<file path="config.mk">
export PLATFORM = ihp-sg13g2
export DESIGN_NAME = fetch_decode_buffer
export DESIGN_NICKNAME = d
export VERILOG_FILES = /design/src/rtl/fetch_decode_buffer.sv
export SDC_FILE = /design/constraint.sdc
export NUM_CORES = 1
export LEC_CHECK = 0
export ABC_AREA = 0
export BUFFER_PORTS_ARGS = -buffer_cell sg13g2_buf_2
export CAP_MARGIN = 20
export CORE_ASPECT_RATIO = 0.5
export CORE_MARGIN = 18
export CORE_UTILIZATION = 50
export CTS_BUF_LIST = sg13g2_buf_4 sg13g2_buf_8 sg13g2_buf_16
export CTS_CLUSTER_SIZE = 8
export DETAILED_ROUTE_END_ITERATION = 16
export PLACE_DENSITY = 0.77
export RECOVER_POWER = 50
export SLEW_MARGIN = 40
export SYNTH_ARGS = -nofsm -noshare
export SYNTH_HDL_FRONTEND = slang
export SYNTH_SLANG_ARGS = --single-unit
</file>
<file path="constraint.sdc">
create_clock -name clk -period 1.3 [get_ports clk]
set_clock_uncertainty 0.2 [all_clocks]
set_input_delay 0.13 -clock clk [delete_from_list [all_inputs] [get_ports clk]]
set_output_delay 0.13 -clock clk [all_outputs]
set_load 0.01 [all_outputs]
</file>
<file path="src/rtl/fetch_decode_buffer.sv">
// Fetch-to-decode skid buffer: two-entry queue of fetched words,
// decoded to a one-hot instruction vector at enqueue time.
module fetch_decode_buffer #(
    parameter int ILL_CNT_W = 8
) (
    input  logic                 clk,
    input  logic                 rst_n,
    input  logic                 im_valid,
    input  logic [31:0]          im_inst,
    input  logic [31:0]          im_pc,
    output logic                 im_ready,
    input  logic                 stall,
    input  logic                 flush,
    output logic                 id_valid,
    output logic [31:0]          id_inst,
    output logic [31:0]          id_pc,
    output logic [31:0]          i,
    output logic [ILL_CNT_W-1:0] illegal_cnt
);

    typedef struct packed {
        logic [31:0] inst;
        logic [31:0] pc;
        logic [31:0] dec;
    } entry_t;

    logic [1:0] count;
    entry_t     head;
    entry_t     skid;
    entry_t     in_e;
    logic       accept;
    logic       consume;

    function automatic logic [31:0] decode(input logic [31:0] w);
        logic [31:0] d;
        logic [5:0]  op;
        logic [5:0]  fn;
        d  = '0;
        op = w[31:26];
        fn = w[5:0];
        if (op == 6'h00) begin
            unique case (fn)
                6'h20:   d[0]  = 1'b1;
                6'h21:   d[1]  = 1'b1;
                6'h22:   d[2]  = 1'b1;
                6'h23:   d[3]  = 1'b1;
                6'h24:   d[4]  = 1'b1;
                6'h25:   d[5]  = 1'b1;
                6'h26:   d[6]  = 1'b1;
                6'h27:   d[7]  = 1'b1;
                6'h2A:   d[8]  = 1'b1;
                6'h2B:   d[9]  = 1'b1;
                6'h00:   d[10] = 1'b1;
                6'h02:   d[11] = 1'b1;
                6'h03:   d[12] = 1'b1;
                6'h04:   d[13] = 1'b1;
                6'h06:   d[14] = 1'b1;
                6'h07:   d[15] = 1'b1;
                6'h08:   d[16] = 1'b1;
                default: d[31] = 1'b1;
            endcase
        end else begin
            unique case (op)
                6'h08:   d[17] = 1'b1;
                6'h09:   d[18] = 1'b1;
                6'h0C:   d[19] = 1'b1;
                6'h0D:   d[20] = 1'b1;
                6'h0E:   d[21] = 1'b1;
                6'h23:   d[22] = 1'b1;
                6'h2B:   d[23] = 1'b1;
                6'h04:   d[24] = 1'b1;
                6'h05:   d[25] = 1'b1;
                6'h0A:   d[26] = 1'b1;
                6'h0B:   d[27] = 1'b1;
                6'h0F:   d[28] = 1'b1;
                6'h02:   d[29] = 1'b1;
                6'h03:   d[30] = 1'b1;
                default: d[31] = 1'b1;
            endcase
        end
        return d;
    endfunction

    assign in_e     = '{inst: im_inst, pc: im_pc, dec: decode(im_inst)};
    assign im_ready = (count < 2'd2);
    assign id_valid = (count != 2'd0);
    assign accept   = im_valid & im_ready;
    assign consume  = id_valid & ~stall;
    assign id_inst  = head.inst;
    assign id_pc    = head.pc;
    assign i        = id_valid ? head.dec : 32'd0;

    // Queue occupancy and head/skid movement; flush empties everything.
    always_ff @(posedge clk or negedge rst_n) begin
        if (!rst_n) begin
            count <= 2'd0;
            head  <= '0;
            skid  <= '0;
        end else if (flush) begin
            count <= 2'd0;
        end else begin
            case (count)
                2'd0: begin
                    if (accept) begin
                        head  <= in_e;
                        count <= 2'd1;
                    end
                end
                2'd1: begin
                    if (accept && consume) begin
                        head <= in_e;
                    end else if (accept) begin
                        skid  <= in_e;
                        count <= 2'd2;
                    end else if (consume) begin
                        count <= 2'd0;
                    end
                end
                2'd2: begin
                    if (consume) begin
                        head  <= skid;
                        count <= 2'd1;
                    end
                end
                default: count <= 2'd0;
            endcase
        end
    end

    // Saturating count of illegal words actually handed to decode.
    always_ff @(posedge clk or negedge rst_n) begin
        if (!rst_n) begin
            illegal_cnt <= '0;
        end else if (!flush && consume && head.dec[31] &&
                     illegal_cnt != {ILL_CNT_W{1'b1}}) begin
            illegal_cnt <= illegal_cnt + ILL_CNT_W'(1);
        end
    end

endmodule

</file>
======== After elaboration in Yosys (flattened, before gate mapping) ========
Cells that the tools add are included.
word-level totals
  register bits ........................... 202
  bits of input ports ..................... 69
  output and inout port bits .............. 106
  logic and storage cells ................. 118
operators by class
  add/sub/neg operators ................... 1
  magnitude comparators ................... 1
  eq/ne operators ......................... 40
  muxes and demuxes ....................... 48
  bitwise operators ....................... 5
  reduce and logical (&&, ||, !) cells .... 15
operators with widths
  kind                                                                    number
  96-bit 2-to-1 mux                                                       3
  96-bit one-hot mux with 3 select lines                                  1
  6-bit equality test (second input constant)                             12
  6-bit by 4-bit equality test with 1-bit output (second input constant)  9
  1-bit 2-to-1 mux                                                        34
  32-bit 2-to-1 mux                                                       1
  6-bit by 3-bit equality test with 1-bit output (second input constant)  5
  6-bit by 2-bit equality test with 1-bit output (second input constant)  4
  17-bit 2-to-1 mux                                                       1
  17-bit OR reduction                                                     1
  14-bit 2-to-1 mux                                                       1
  14-bit OR reduction                                                     1
  6-bit zero test                                                         2
  2-bit 2-to-1 mux                                                        6
  3-bit != test (second input constant)                                   3
  8-bit by 1-bit adder with 8-bit output (second input constant)          1
  8-bit != test (second input constant)                                   1
  4-bit AND reduction                                                     2
  2-bit != test (second input constant)                                   3
  2-bit one-hot mux with 3 select lines                                   1
  5-bit AND reduction                                                     1
  1-bit logical AND                                                       4
  4-bit != test (second input constant)                                   1
  1-bit NOT                                                               3
  8 further kinds                                                         9

======== Depth between registers and ports, before layout ========
Gate-level depths: netlist of run 1.
  word-level depth ........................ 7
  depth in mapped cells ................... 9
  depth with buffers taken out ............ 5

======== Worst setup path before layout of run 1 ========
No wires, ideal clock.
  path type ............................... input to register
  from .................................... input im_inst[30]
  to ...................................... register head[9] in the netlist's numbering
  setup time .............................. 0.123 ns
  arrival time ............................ 0.940 ns
  data required time ...................... 0.977 ns
  slack ................................... 0.038 ns
  cell stages on the path ................. 8
  path buffers ............................ 3
  path through ............................ buf_8 or4_1 buf_4 or4_1 buf_2 nor3_1 a21oi_1 a21oi_1
between the ends
  word-level cells in the longest chain between the ends .. 4
  elaborated cells on any way between the ends .. 5
  classes of those cells .................. mux (4); reduce/logical (1)
RTL lines
  what                                         RTL line  RTL
  start, declared                              9         input logic [31:0] im_inst,
  6-bit zero test *                            41        if (op == 6'h00) begin
  17-bit 2-to-1 mux *                          41
  96-bit 2-to-1 mux, on equally long branches  110, 104
  96-bit one-hot mux with 3 select lines *     102       case (count)
  end signal, assigned                         105       head <= in_e;
  end signal, assigned                         111       head <= in_e;
  end signal, assigned                         121       head <= skid;
  end, declared                                28        entry_t head;
Every way passes the cells marked *; elsewhere a longest branch is shown, timed or not. The select of a mux whose other input is x is not followed.
A chain may end at the register's enable or synchronous reset.

======== Worst setup path after layout of run 1 ========
  from .................................... register count[1]
  to ...................................... register skid[13] in the netlist's numbering
between the ends
  word-level cells in the longest chain between the ends .. 5
  elaborated cells on any way between the ends .. 8
  classes of those cells .................. order compare (1); eq/ne (1); bitwise (3); reduce/logical (3)
RTL lines
  what                                                                     RTL line  RTL
  start, declared                                                          27        logic [1:0] count;
  start signal, assigned                                                   96        count <= 2'd0;
  start signal, assigned                                                   100       count <= 2'd0;
  start signal, assigned                                                   106       count <= 2'd1;
  2-bit less-than comparator / 2-bit nonzero test (equally long branches)  85, 86
  1-bit bitwise AND, on equally long branches                              87, 88
  1-bit logical AND                                                        110       if (accept && consume) begin
  1-bit NOT (no source line)                                               --
  4-bit AND reduction (no source line) *                                   --
  end signal, assigned                                                     113       skid <= in_e;
  end, declared                                                            29        entry_t skid;
Every way passes the cells marked *; elsewhere a longest branch is shown, timed or not.

==> results of run 1 <==
-- stage by stage --
stage / cells / hold slack, ns
after detailed placement: 1067 / 0.0759
after global placement: 1062 / 0.0719
final: 1200 / 0.0182
after global routing: 1200 / 0.00946
after floorplan: 858 / -0.0141
after CTS: 1174 / 0.00800
-- cell families (layout without fill, tap and decap cells) --
kind of cell / Yosys count / after routing / share of synthesized area, %
AOI/OAI and AO/OA: 114 / 114 / 6.69
xor gates and xnor gates: 7 / 7 / 0.577
buffers and inverters: 160 / 502 / 7.84
DFF: 202 / 202 / 56.2
muxes: 185 / 185 / 19.1
and+or+nand+nor: 190 / 190 / 9.63
-- area by class of cell --
class,count,area [sq um],area share [%]
clock buffer,34,1430,5.90
timing repair buffer,444,6150,25.3
multi-input combinational,496,6660,27.4
inverter,24,132,0.546
sequential,202,9900,40.8
-- final timing paths --
check | from | end | slack, ns | cells after the start
max | count[1] | skid[13] | -0.16 | 9
min reg2reg | head[20] | head[20] | 0.08 | 2
max in group asynchronous | rst_n | skid[58] | 0.01 | 5
min | im_inst[27] | skid[91] | 0.02 | 3
min in group asynchronous | rst_n | skid[21] | 0.15 | 2
max reg2reg | count[1] | skid[13] | -0.16 | 9
-- timing repair --
item,4_1_cts,5_1_grt
hold buffers,66,0
setup buffers,7,26
pin swaps,7,26
resized for setup,79,123
endpoints found under the hold margin,118,0
endpoints found under the setup margin,175,227
-- worst register-to-register path, stage delays in order (launching register included) --
cell             delay, ns
sg13g2_dfrbpq_2       0.20
sg13g2_buf_1          0.09
sg13g2_nor2b_2        0.08
sg13g2_nand2_2        0.08
sg13g2_buf_1          0.08
sg13g2_buf_2          0.09
sg13g2_nor2_2         0.12
sg13g2_buf_8          0.11
sg13g2_nand3_1        0.16
sg13g2_o21ai_1        0.11
-- cell usage after synthesis (all sizes together) --
master,instances,area [sq um]
a21o,21,267
a21oi,37,336
a221oi,10,145
a22oi,7,75.9
and2,10,90.7
and3,1,12.7
buf,136,1250
dfrbpq,202,9900
inv,24,131
mux2,185,3360
nand2,46,337
nand2b,4,36.3
nand3,10,90.7
nand3b,2,25.4
nand4,5,54.4
nor2,34,247
nor2b,25,230
nor3,38,367
nor4,8,120
o21ai,39,354
or2,3,27.2
or3,1,12.7
or4,3,43.5
xnor2,6,87.1
xor2,1,14.5
-- report_power, final --
| group | total (uW) | switching, uW | internal (uW) |
|---|---|---|---|
| clock | 5370 | 1870 | 3500 |
| combinational | 2360 | 984 | 1370 |
| sequential | 10300 | 461 | 9840 |
-- flip-flops by register name, indices dropped and copies added (netlist names) --
signal and cells:
count 2, head 32, id_inst 32, id_pc 32, illegal_cnt 8, skid 96
-- metal layers --
layer   GRT usage, %  routed length [microns]
Metal2          26.9                    25200
Metal3          12.2                    14600
Metal4         0.678                     2620
Metal5             0                        2
==> impl.org, run 1 <==
** Worst setup path
- List of cells traversed by the critical path :: buf_1 -> nor2b_2 -> nand2_2 -> buf_1 -> buf_2 -> nor2_2 -> buf_8 -> nand3_1 -> o21ai_1
- Along the worst path, the maximum fanout reaches 6.
- The worst setup path is launched from a flip-flop.
- The worst setup path is captured at a flip-flop.
- The critical path contains buffers and inverters numbering 4 combined.
- The worst setup path is of the flip-flop to flip-flop kind.
- Among the stages of the critical path, the cell type that occurs most often is sg13g2_buf_1.
- Max stage delay cell, worst path :: sg13g2_dfrbpq_2
- Largest delay share family, worst path :: simple AND/OR/NAND/NOR gates
- Worst EP arrival :: 1.41 ns
- Slowest Stage Delay on Critical Path :: 0.20 ns
- Data on the critical path is required at its endpoint by 1.25 ns.

** STA
- The final hold violation count is 0.
- Subtracting the final worst setup slack from the clock period gives 1.46 ns.
- The max-fanout violation count was 0.
- In the post-route analysis, the smallest setup slack over all paths is -0.158 ns.
- Worst-case headroom to the max-slew limit :: 88.6%
- Timing would allow up to 0.686 GHz.
- Share of the clock period used by the worst path after layout :: 112%
- At the pin with the least slew margin, the transition time is 0.285 ns.
- Setup violations remaining at the end of the flow were counted as 200.
- RSZ-0062 raised after global routing :: yes
- Sum of negative setup slack :: -10.08 ns
- Pins over their slew limit :: 0

** Floorplanning
- Initial Util :: 51.7%
- The initialized floorplan defines 34 standard-cell rows.
- Width of the chip :: 301 microns
- The floorplan step defined a die boundary enclosing 50,800 sq um.
- Area of the placeable core :: 34,100 sq um
- Die span in y :: 169 microns
- Pin placement for this block handled 175 I/O pins.
- N_taps :: 0

** Detailed routing
- Post-route ant nets :: 0
- The detailed router placed 7,981 vias in this run.
- Drt pass-1 iters :: 5
- After detailed routing, the number of remaining DRC violations is 0.
- DRT iter0 DRCs :: 647
- After detailed routing, the average wire length per cell comes to 35.4 microns.
- Via-to-Cell Ratio :: 6.65
- Summed over all layers, the routed wires come to 42,500 microns.

** Run status
- Violations in the final reports :: negative setup slack
- The flow ran to the end, but the final reports show violations.

** Power
- The worst-case IR drop observed on VDD is 5100 uV.
- Power spread over the standard cell area amounts to 743 nW/um^2.
- Leakage component of the power :: 0.898 uW
- Total power of the final layout :: 18,000 uW

** Clocking
- Maximum number of buffers from clock root to sink :: 3
- For the worst-skew pair, the clock arrives at the later sink with an insertion delay of 0.30 ns.
- The number of clock buffers added by TritonCTS is 31.
- CTS built an H-tree with a depth of 2.
- Number of sinks handled by clock tree synthesis :: 202
- CTS tree :: built
- Root buf cell :: sg13g2_buf_8
- Clock transition time at the flip-flop clock pins of the worst setup and hold paths :: 0.03 ns

** Synth
- Synthesis produced a netlist with a net count of 927.
- Dividing the synthesized area by the synthesized cell count gives 20.5 sq um.
- For this run, the number of Yosys warnings is 1.
- Number of distinct standard cells referenced by the synthesized netlist :: 32
- After technology mapping, the gate count stands at 858.
- Sequential cells were found to cover 56.2% of the synthesized design area.
- The cell area that synthesis handed to floorplanning was 17,600 sq um.
- Number of synthesized register bits :: 202

** Final layout
- Counting the fill cells in the layout gives 1,234.
- 0 antenna diodes ended up in the layout.
- Final instance area :: 24,300 sq um
- Net total in the final layout :: 1,268
- Relative to the synthesized area, the layout overhead comes to 37.9%.
- Fraction of the core area covered by cells at the end of the flow :: 71.3%
- Most frequent cells in the layout :: sg13g2_dfrbpq_1 (200), sg13g2_buf_2 (193), sg13g2_mux2_1 (185)
- Most frequent standard cell in the layout excluding fill and tap cells :: sg13g2_dfrbpq_1
- Share of cells above drive strength 1 :: 32.6%

** Flow run
- Max-cap violations :: 0

** Global routing
- Global routing used 9.52% of the available tracks.
- The number of global-route vias before repair is 7,801.
- The first global-routing pass estimated 57,500 microns of wire.
- Pin count of the biggest net entering global routing :: 9
- The number of antenna violations at the first check in global routing is 0.
- For this run the aggregate overflow at the end of global routing stands at 0.

** Place
- Cell area after placement :: 19,900 sq um
- Post-place setup slack :: -0.252 ns
- Final weighted congestion of routability-driven global placement :: 0.465
- Post-DP HPWL :: 26,400 microns
- Buffers placed on the I/O ports in this run total 174.

** Worst hold path
- Hold Path Class :: input pin to flip-flop
Power figures use the tool's default switching activity.
==> run 2, diff against run 1 <==
--- a/config.mk
+++ b/config.mk
@@ -14,7 +14,7 @@
 export CTS_BUF_LIST = sg13g2_buf_4 sg13g2_buf_8 sg13g2_buf_16
 export CTS_CLUSTER_SIZE = 8
 export DETAILED_ROUTE_END_ITERATION = 16
-export PLACE_DENSITY = 0.77
+export PLACE_DENSITY = 0.74
 export RECOVER_POWER = 50
 export SLEW_MARGIN = 40
 export SYNTH_ARGS = -nofsm -noshare
==> constraint.sdc (replaced) <==
create_clock -name clk -period 1.7 [get_ports clk]
set_clock_uncertainty 0.2 [all_clocks]
set_input_delay 0.17 -clock clk [delete_from_list [all_inputs] [get_ports clk]]
set_output_delay 0.17 -clock clk [all_outputs]
set_load 0.01 [all_outputs]
==> run 2 against run 1 <==
  * Critical path depth fell by 2
  * Clock power fell by 24%
  * Clock-buffer cell count did not move
  * Largest power group unchanged
  * Largest cell class unchanged
  * Critical path type unchanged
  * The flow now finishes without violations
==> impl.org, run 2 (synthesis gave the netlist of run 1 again) <==
** Run status
- Outcome :: completed

** Final layout
- Cells with a size suffix above 1 make up 16.7% of the layout.
- The repair_antennas step left the layout with diodes totalling 0.
- Most frequent standard cell in the layout excluding fill and tap cells :: sg13g2_dfrbpq_1
- After the flow finishes, the layout carries non-filler instances totaling 1,124.
- Compared with the post-synthesis result, the final layout area differs by 21.8%.
- Net total in the final layout :: 1,192
- Reg with most FFs :: skid
- Most frequent cells in the layout :: sg13g2_dfrbpq_1 (202), sg13g2_mux2_1 (185), sg13g2_buf_1 (157)
- The register with the most flip-flops in the layout has 96 of them.

** Floorplanning
- The floorplan step set the die height to 169 microns.
- Initial Util :: 51.7%
- The die covers 50,800 sq um.
- N_taps :: 0
- 175 I/O pins were placed.
- Area of the placeable core :: 34,100 sq um
- In this run the horizontal extent of the chip is 301 microns.
- Row generation in the floorplan step produced 34 rows.

** Worst setup path
- The most critical setup path has its endpoint at count[0].
- The worst setup path is launched from a flip-flop.
- STA classifies the critical path endpoint as a flip-flop.
- The worst setup path is of the flip-flop to flip-flop kind.
- The number of cells on the worst reg-to-reg path is 7.
- Minimum setup slack among reg-to-reg paths :: 0.08 ns
- At the worst endpoint, the required time is 1.67 ns.
- The endpoint identified for the worst register-to-register timing path is count[0].
- Along the worst path, the maximum fanout reaches 8.
- In this run the critical register-to-register path is launched from count[1].
- For the worst setup path, the data arrival time is 1.59 ns.
- Critical path launch point :: count[1]

** Flow run
- Max-cap violations :: 0

** Clocking
- The cell sitting at the root of the clock tree is a sg13g2_buf_8.
- Later-pin clock latency in the skew report :: 0.29 ns
- Maximum number of buffers from clock root to sink :: 3
- CTS saw 202 sinks.
- In this run the number of H-tree levels came out at 2.
- Total clock buffers created by CTS :: 31
- TritonCTS built the clock tree.
- Clock transition time at the flip-flop clock pins of the worst setup and hold paths :: 0.03 ns

** Detailed routing
- Post-route ant nets :: 0
- For this block, the initial DRC count from the detailed router was 347.
- Detailed-routed wire length on Metal3 :: 13,100 microns
- The pre-antenna-repair detailed-routing pass consisted of 4 iterations.
- Summed over all nets, wire length on Metal4 after detailed routing comes to 924 microns.
- Top layer reached by signal wires :: Metal4
- For this block, wires on Metal2 add up to 20,000 microns.
- Detailed-route via count :: 6,979
- After detailed routing, the number of vias per cell comes to 6.21.
- Mean routed wirelength per cell :: 30.3 microns
- Post-detailed-route DRC marker count :: 0
- After detailed routing, the total wire length is 34,000 microns.

** Place
- The congestion estimate from routability-driven global placement came to 0.449.
- After legalization and detailed placement, the total HPWL measured 25,800 microns.
- Counting tap cells, the placed design contains a total of 1,021 instances.
- Input and output buffers added on the ports amount to 174.

** STA
- Sum of negative setup slack :: 0 ns
- Number of max-fanout violations in the final report :: 0
- Pins over their slew limit :: 0
- Setup violations remaining at the end of the flow were counted as 0.
- In the finished design, the share of the clock period the worst path needs comes to 95.0%.
- Setup repair after global routing left no endpoint under its margin.
- The final hold violation count is 0.
- Minimum clock period after layout :: 1.62 ns
- For the pin with the worst max-slew slack, the measured transition is 0.273 ns.
- Timing-limited maximum frequency :: 0.619 GHz
- The worst pin sits at a relative slew slack of 89.1%.

** Worst hold path
- Hold Path Class :: input pin to flip-flop

** Global routing
- Global routing consumed, over all layers together, 8.66% of the routing resources.
- Global-route wire length before repair :: 52,900 microns
- Pin count of the biggest net entering global routing :: 9
- After global routing the overflow that remains totals 0.
- The number of global-route vias before repair is 7,416.
- The number of antenna violations at the first check in global routing is 0.

** Power
- Leakage component of the power :: 0.968 uW
- In this run the power density over the cells is 620 nW/um^2.
- Maximum ir drop on the vdd rail :: 5290 uV
-- run 2: repair_timing --
item / CTS / global route
setup endpoints to repair: 0 / 19
setup buffers: 0 / 1
hold endpoints to repair: 127 / 0
hold buffers: 68 / 0
gates resized for setup: 0 / 3
-- run 2: worst min-delay path by stage --
stage / startpoint / endpoint / slack, ns / depth (start not counted)
floorplan: flush / count[0] / 0.03 / 1
global placement: head[17] / head[17] / 0.07 / 2
detailed placement: head[25] / head[25] / 0.07 / 2
CTS: im_inst[2] / skid[66] / 0.03 / 3
global route: im_inst[2] / skid[12] / 0.05 / 5
finish: im_inst[2] / skid[66] / 0.05 / 3
-- run 2: worst max-delay path, stage by stage (launching register included) --
cell	delay, ns
sg13g2_dfrbpq_1	0.22
sg13g2_nor2b_2	0.16
sg13g2_buf_8	0.11
sg13g2_buf_2	0.11
sg13g2_buf_1	0.16
sg13g2_a22oi_1	0.10
sg13g2_nor2_1	0.06
sg13g2_dlygate4sd3_1	0.38
-- run 2: layer usage --
metal,GRT usage (%),up-vias
Metal1,-,3595
Metal2,23.6,3264
Metal3,12.2,120
Metal4,0.0763,0
Metal5,0,-
-- run 2: power breakdown --
group	total [uW]	internal, uW	switching, uW
logic	1390	775	612
registers	7830	7520	306
clock network	4070	2680	1390
total	13300	11000	2310
-- run 2: cell type report --
| cell class | instances | area, sq um |
|---|---|---|
| clock buffers | 34 | 1430 |
| fillers | 1583 | 12600 |
| inverters | 24 | 131 |
| multi-input cells | 496 | 6340 |
| flip-flops and latches | 202 | 9900 |
| repair buffers | 368 | 3640 |
-- run 2: through the flow --
step	area, sq um	util, %	hold slack, ns	setup WS (ns)	total power, uW
after CTS	21500	63.2	0.0322	0.0183	13400
after detailed placement	19000	55.8	0.0746	0.132	9230
after floorplan	17600	-	0.0259	0.398	8670
after global placement	19000	55.8	0.0729	0.198	9180
after global routing	21400	63.0	0.0464	0.00918	13700
final	21400	63.0	0.0467	0.0842	13300
==> run 3, diff against run 2 <==
--- a/config.mk
+++ b/config.mk
@@ -8,7 +8,7 @@
 export ABC_AREA = 0
 export BUFFER_PORTS_ARGS = -buffer_cell sg13g2_buf_2
 export CAP_MARGIN = 20
-export CORE_ASPECT_RATIO = 0.5
+export CORE_ASPECT_RATIO = 1.25
 export CORE_MARGIN = 18
 export CORE_UTILIZATION = 50
 export CTS_BUF_LIST = sg13g2_buf_4 sg13g2_buf_8 sg13g2_buf_16
==> run 3 against run 2 <==
  * Global-route usage grew 0.071 points
  * First-iteration DRC count shrank 22%
  * Clock-buffer cell count is the same
  * Die area shrank 1.4%
  * Power shrank 0.53%
  * Register-to-register slack is essentially flat
  * Sequential power is essentially flat
  * Largest power group unchanged
==> impl.org, run 3 (synthesis gave the netlist of run 1 again) <==
** STA
- For the final routed database, the setup TNS stands at 0 ns.
- Number of max-fanout violations in the final report :: 0
- Share of the clock period used by the worst path after layout :: 94.9%
- Number of hold violations in the final report :: 0
- At the pin with the least slew margin, the transition time is 0.275 ns.
- Worst-case headroom to the max-slew limit :: 89.0%
- RSZ-0062 raised after global routing :: no
- Setup slack closes at 0.0869 ns.
- Pins over their slew limit :: 0
- Setup-violating endpoint count in the final report :: 0
- For this run, the top clock speed supported by timing is 0.620 GHz.
- The worst path needs 1.61 ns of the cycle, external delays included.

** Floorplanning
- In this run the vertical extent of the chip is 246 microns.
- The die covers 50,100 sq um.
- Area of the placeable core :: 34,800 sq um
- The die is 204 microns wide.
- Row generation in the floorplan step produced 55 rows.
- The design received a total of 0 well taps at floorplan.
- 175 I/O pins were placed.
- Initial Util :: 50.6%

** Worst setup path
- The number of cells on the worst reg-to-reg path is 9.
- Critical path class :: flip-flop to flip-flop
- Max Fanout on Critical Path :: 8
- Crit path top cell by count :: sg13g2_buf_2
- Walking the worst path, the cells encountered are nor2b_1 -> buf_4 -> buf_8 -> buf_2 -> buf_2 -> buf_2 -> nand2_1 -> o21ai_1 -> mux2_1.
- The worst register-to-register path begins at count[1].
- The worst register-to-register path has a setup slack of 0.09 ns.
- STA classifies the critical path endpoint as a flip-flop.
- The slowest stage of the critical path is the sg13g2_dfrbpq_1 cell.
- In this design, the stage delay of the slowest critical-path cell is 0.23 ns.
- The worst register-to-register path ends at id_inst[29].
- Startpoint Class :: flip-flop
- Broken down by cell family, the worst path's largest delay share belongs to buffers and inverters.
- Buffer and inverter count on the worst path :: 5
- Worst EP arrival :: 1.59 ns
- Data on the critical path is required at its endpoint by 1.67 ns.

** Detailed routing
- Metal4 routed WL :: 525 microns
- Post-detailed-route DRC marker count :: 0
- DRT iter0 DRCs :: 271
- Mean routed wirelength per cell :: 29.5 microns
- Summed over all layers, the routed wires come to 33,100 microns.
- Detailed-routed wire length on Metal3 :: 14,100 microns
- Drt pass-1 iters :: 4
- Via-to-Cell Ratio :: 6.13
- Metal2 routed wirelength after detailed routing :: 18,500 microns
- Post-route ant nets :: 0
- Detailed-route via count :: 6,890

** Global routing
- The number of global-route vias before repair was 7,240.
- Global-route wire length before repair :: 51,300 microns
- Overall Global Routing Usage :: 8.74%
- After global routing the overflow that remains totals 0.
- Antenna violations before repair :: 0
- Pin count of the biggest net entering global routing :: 9

** Clocking
- Maximum number of buffers from clock root to sink :: 3
- Root buf cell :: sg13g2_buf_8
- The number of clock buffers added by TritonCTS is 31.
- Clock transition time at the flip-flop clock pins of the worst setup and hold paths :: 0.03 ns
- Later-pin clock latency in the skew report :: 0.30 ns
- TritonCTS built the clock tree.
- Number of sinks handled by clock tree synthesis :: 202
- The H-tree was split into 2 levels.

** Worst hold path
- The worst hold path terminates at skid[11].
- In this run the worst hold path is classified as input pin to flip-flop.
- In this run the most critical hold path is launched from im_inst[27].
- Counting instances, the worst hold path has a depth of 5.

** Final layout
- The register with the most flip-flops in the layout has 96 of them.
- Most frequent cells in the layout :: sg13g2_dfrbpq_1 (202), sg13g2_mux2_1 (185), sg13g2_buf_1 (164)
- Share of cells above drive strength 1 :: 15.9%
- The count of cells in the finished layout, fillers not included, comes to 1,124.
- Net total in the final layout :: 1,192
- From synthesis to final layout, the design area changed by 21.5%.
- More flip-flops sit in one register than any other, and that register is skid.
- Most frequent standard cell in the layout excluding fill and tap cells :: sg13g2_dfrbpq_1
- Antenna diodes :: 0

** Place
- OpenSTA, run right after detailed placement, puts the worst setup slack at -0.0298 ns.
- The HPWL after detailed placement is 25,200 microns.
- Including well taps, the total number of placed cells is 1,022.
- Final weighted congestion of routability-driven global placement :: 0.496
- Port buffering added 174 buffers.

** Flow run
- Max-cap violations :: 0

** Run status
- Outcome :: completed

** Power
- In this run the power density over the cells is 618 nW/um^2.
- Leakage component of the power :: 1.01 uW
- The worst-case IR drop observed on VDD is 8170 uV.
==> run 3: cell types whose count changed in the layout (fill, tap and decap cells not counted) <==
cell | before | now
sg13g2_buf_1 | 157 | 164
sg13g2_buf_4 | 6 | 1
sg13g2_buf_2 | 133 | 131
sg13g2_nor2b_1 | 23 | 24
sg13g2_nor2b_2 | 2 | 1
sg13g2_nor3_1 | 34 | 35
sg13g2_nor3_2 | 4 | 3
==> run 3: repair_timing <==
action | in CTS | in global routing
endpoints found under the hold margin | 130 | 0
endpoints found under the setup margin | 14 | 38
setup buffers | 0 | 0
resized for setup | 1 | 8
pin swaps | 0 | 0
hold buffers | 68 | 0
==> run 3: area by class of cell <==
class                           instances  area [sq um]
Multi-Input combinational cell        496          6330
Clock buffer                           34          1430
Inverter                               24           131
Timing Repair Buffer                  368          3600
Fill cell                            1693         13400
Sequential cell                       202          9900
==> run 3: worst max path at each step <==
stage	to	startpoint	cells after the start	slack (ns)
3_3_place_gp	skid[84]	im_valid	7	0.22
5_1_grt	id_inst[29]	count[1]	9	0.006
2_1_floorplan	head[9]	im_inst[30]	8	0.40
6_report	id_inst[29]	count[1]	9	0.09
4_1_cts	id_inst[29]	count[1]	9	0.003
3_5_place_dp	id_inst[29]	count[1]	9	-0.03
==> run 3: stage by stage <==
stage	area (sq um)	power [uW]	hold slack, ns	utilization, %
final	21400	13200	0.0314	61.4
after CTS	21500	13300	0.0165	61.7
after detailed placement	18900	9210	0.0761	54.4
after floorplan	17600	8670	0.0259	-
after global routing	21400	13600	0.0320	61.4
after global placement	18900	9160	0.0712	54.4
==> run 3: power by group <==
group / switching, uW / internal, uW
Sequential: 286 / 7520
Combinational: 607 / 764
Clock: 1360 / 2680
Total: 2250 / 11000
==> run 3: layer usage <==
metal	part of all wire, %	up-vias	GRT usage, %
Metal2	56	3190	23.1
Metal4	1.6	2	0
Metal1	-	3592	-
Metal5	0.030	-	0
Metal3	43	106	13.0
==> run 3: worst min-delay path, cell delays in order <==
cell,delay (ns)
sg13g2_buf_2,0.08
sg13g2_nor4_2,0.05
sg13g2_nand2_2,0.07
sg13g2_nor4_1,0.05
sg13g2_a21o_1,0.07
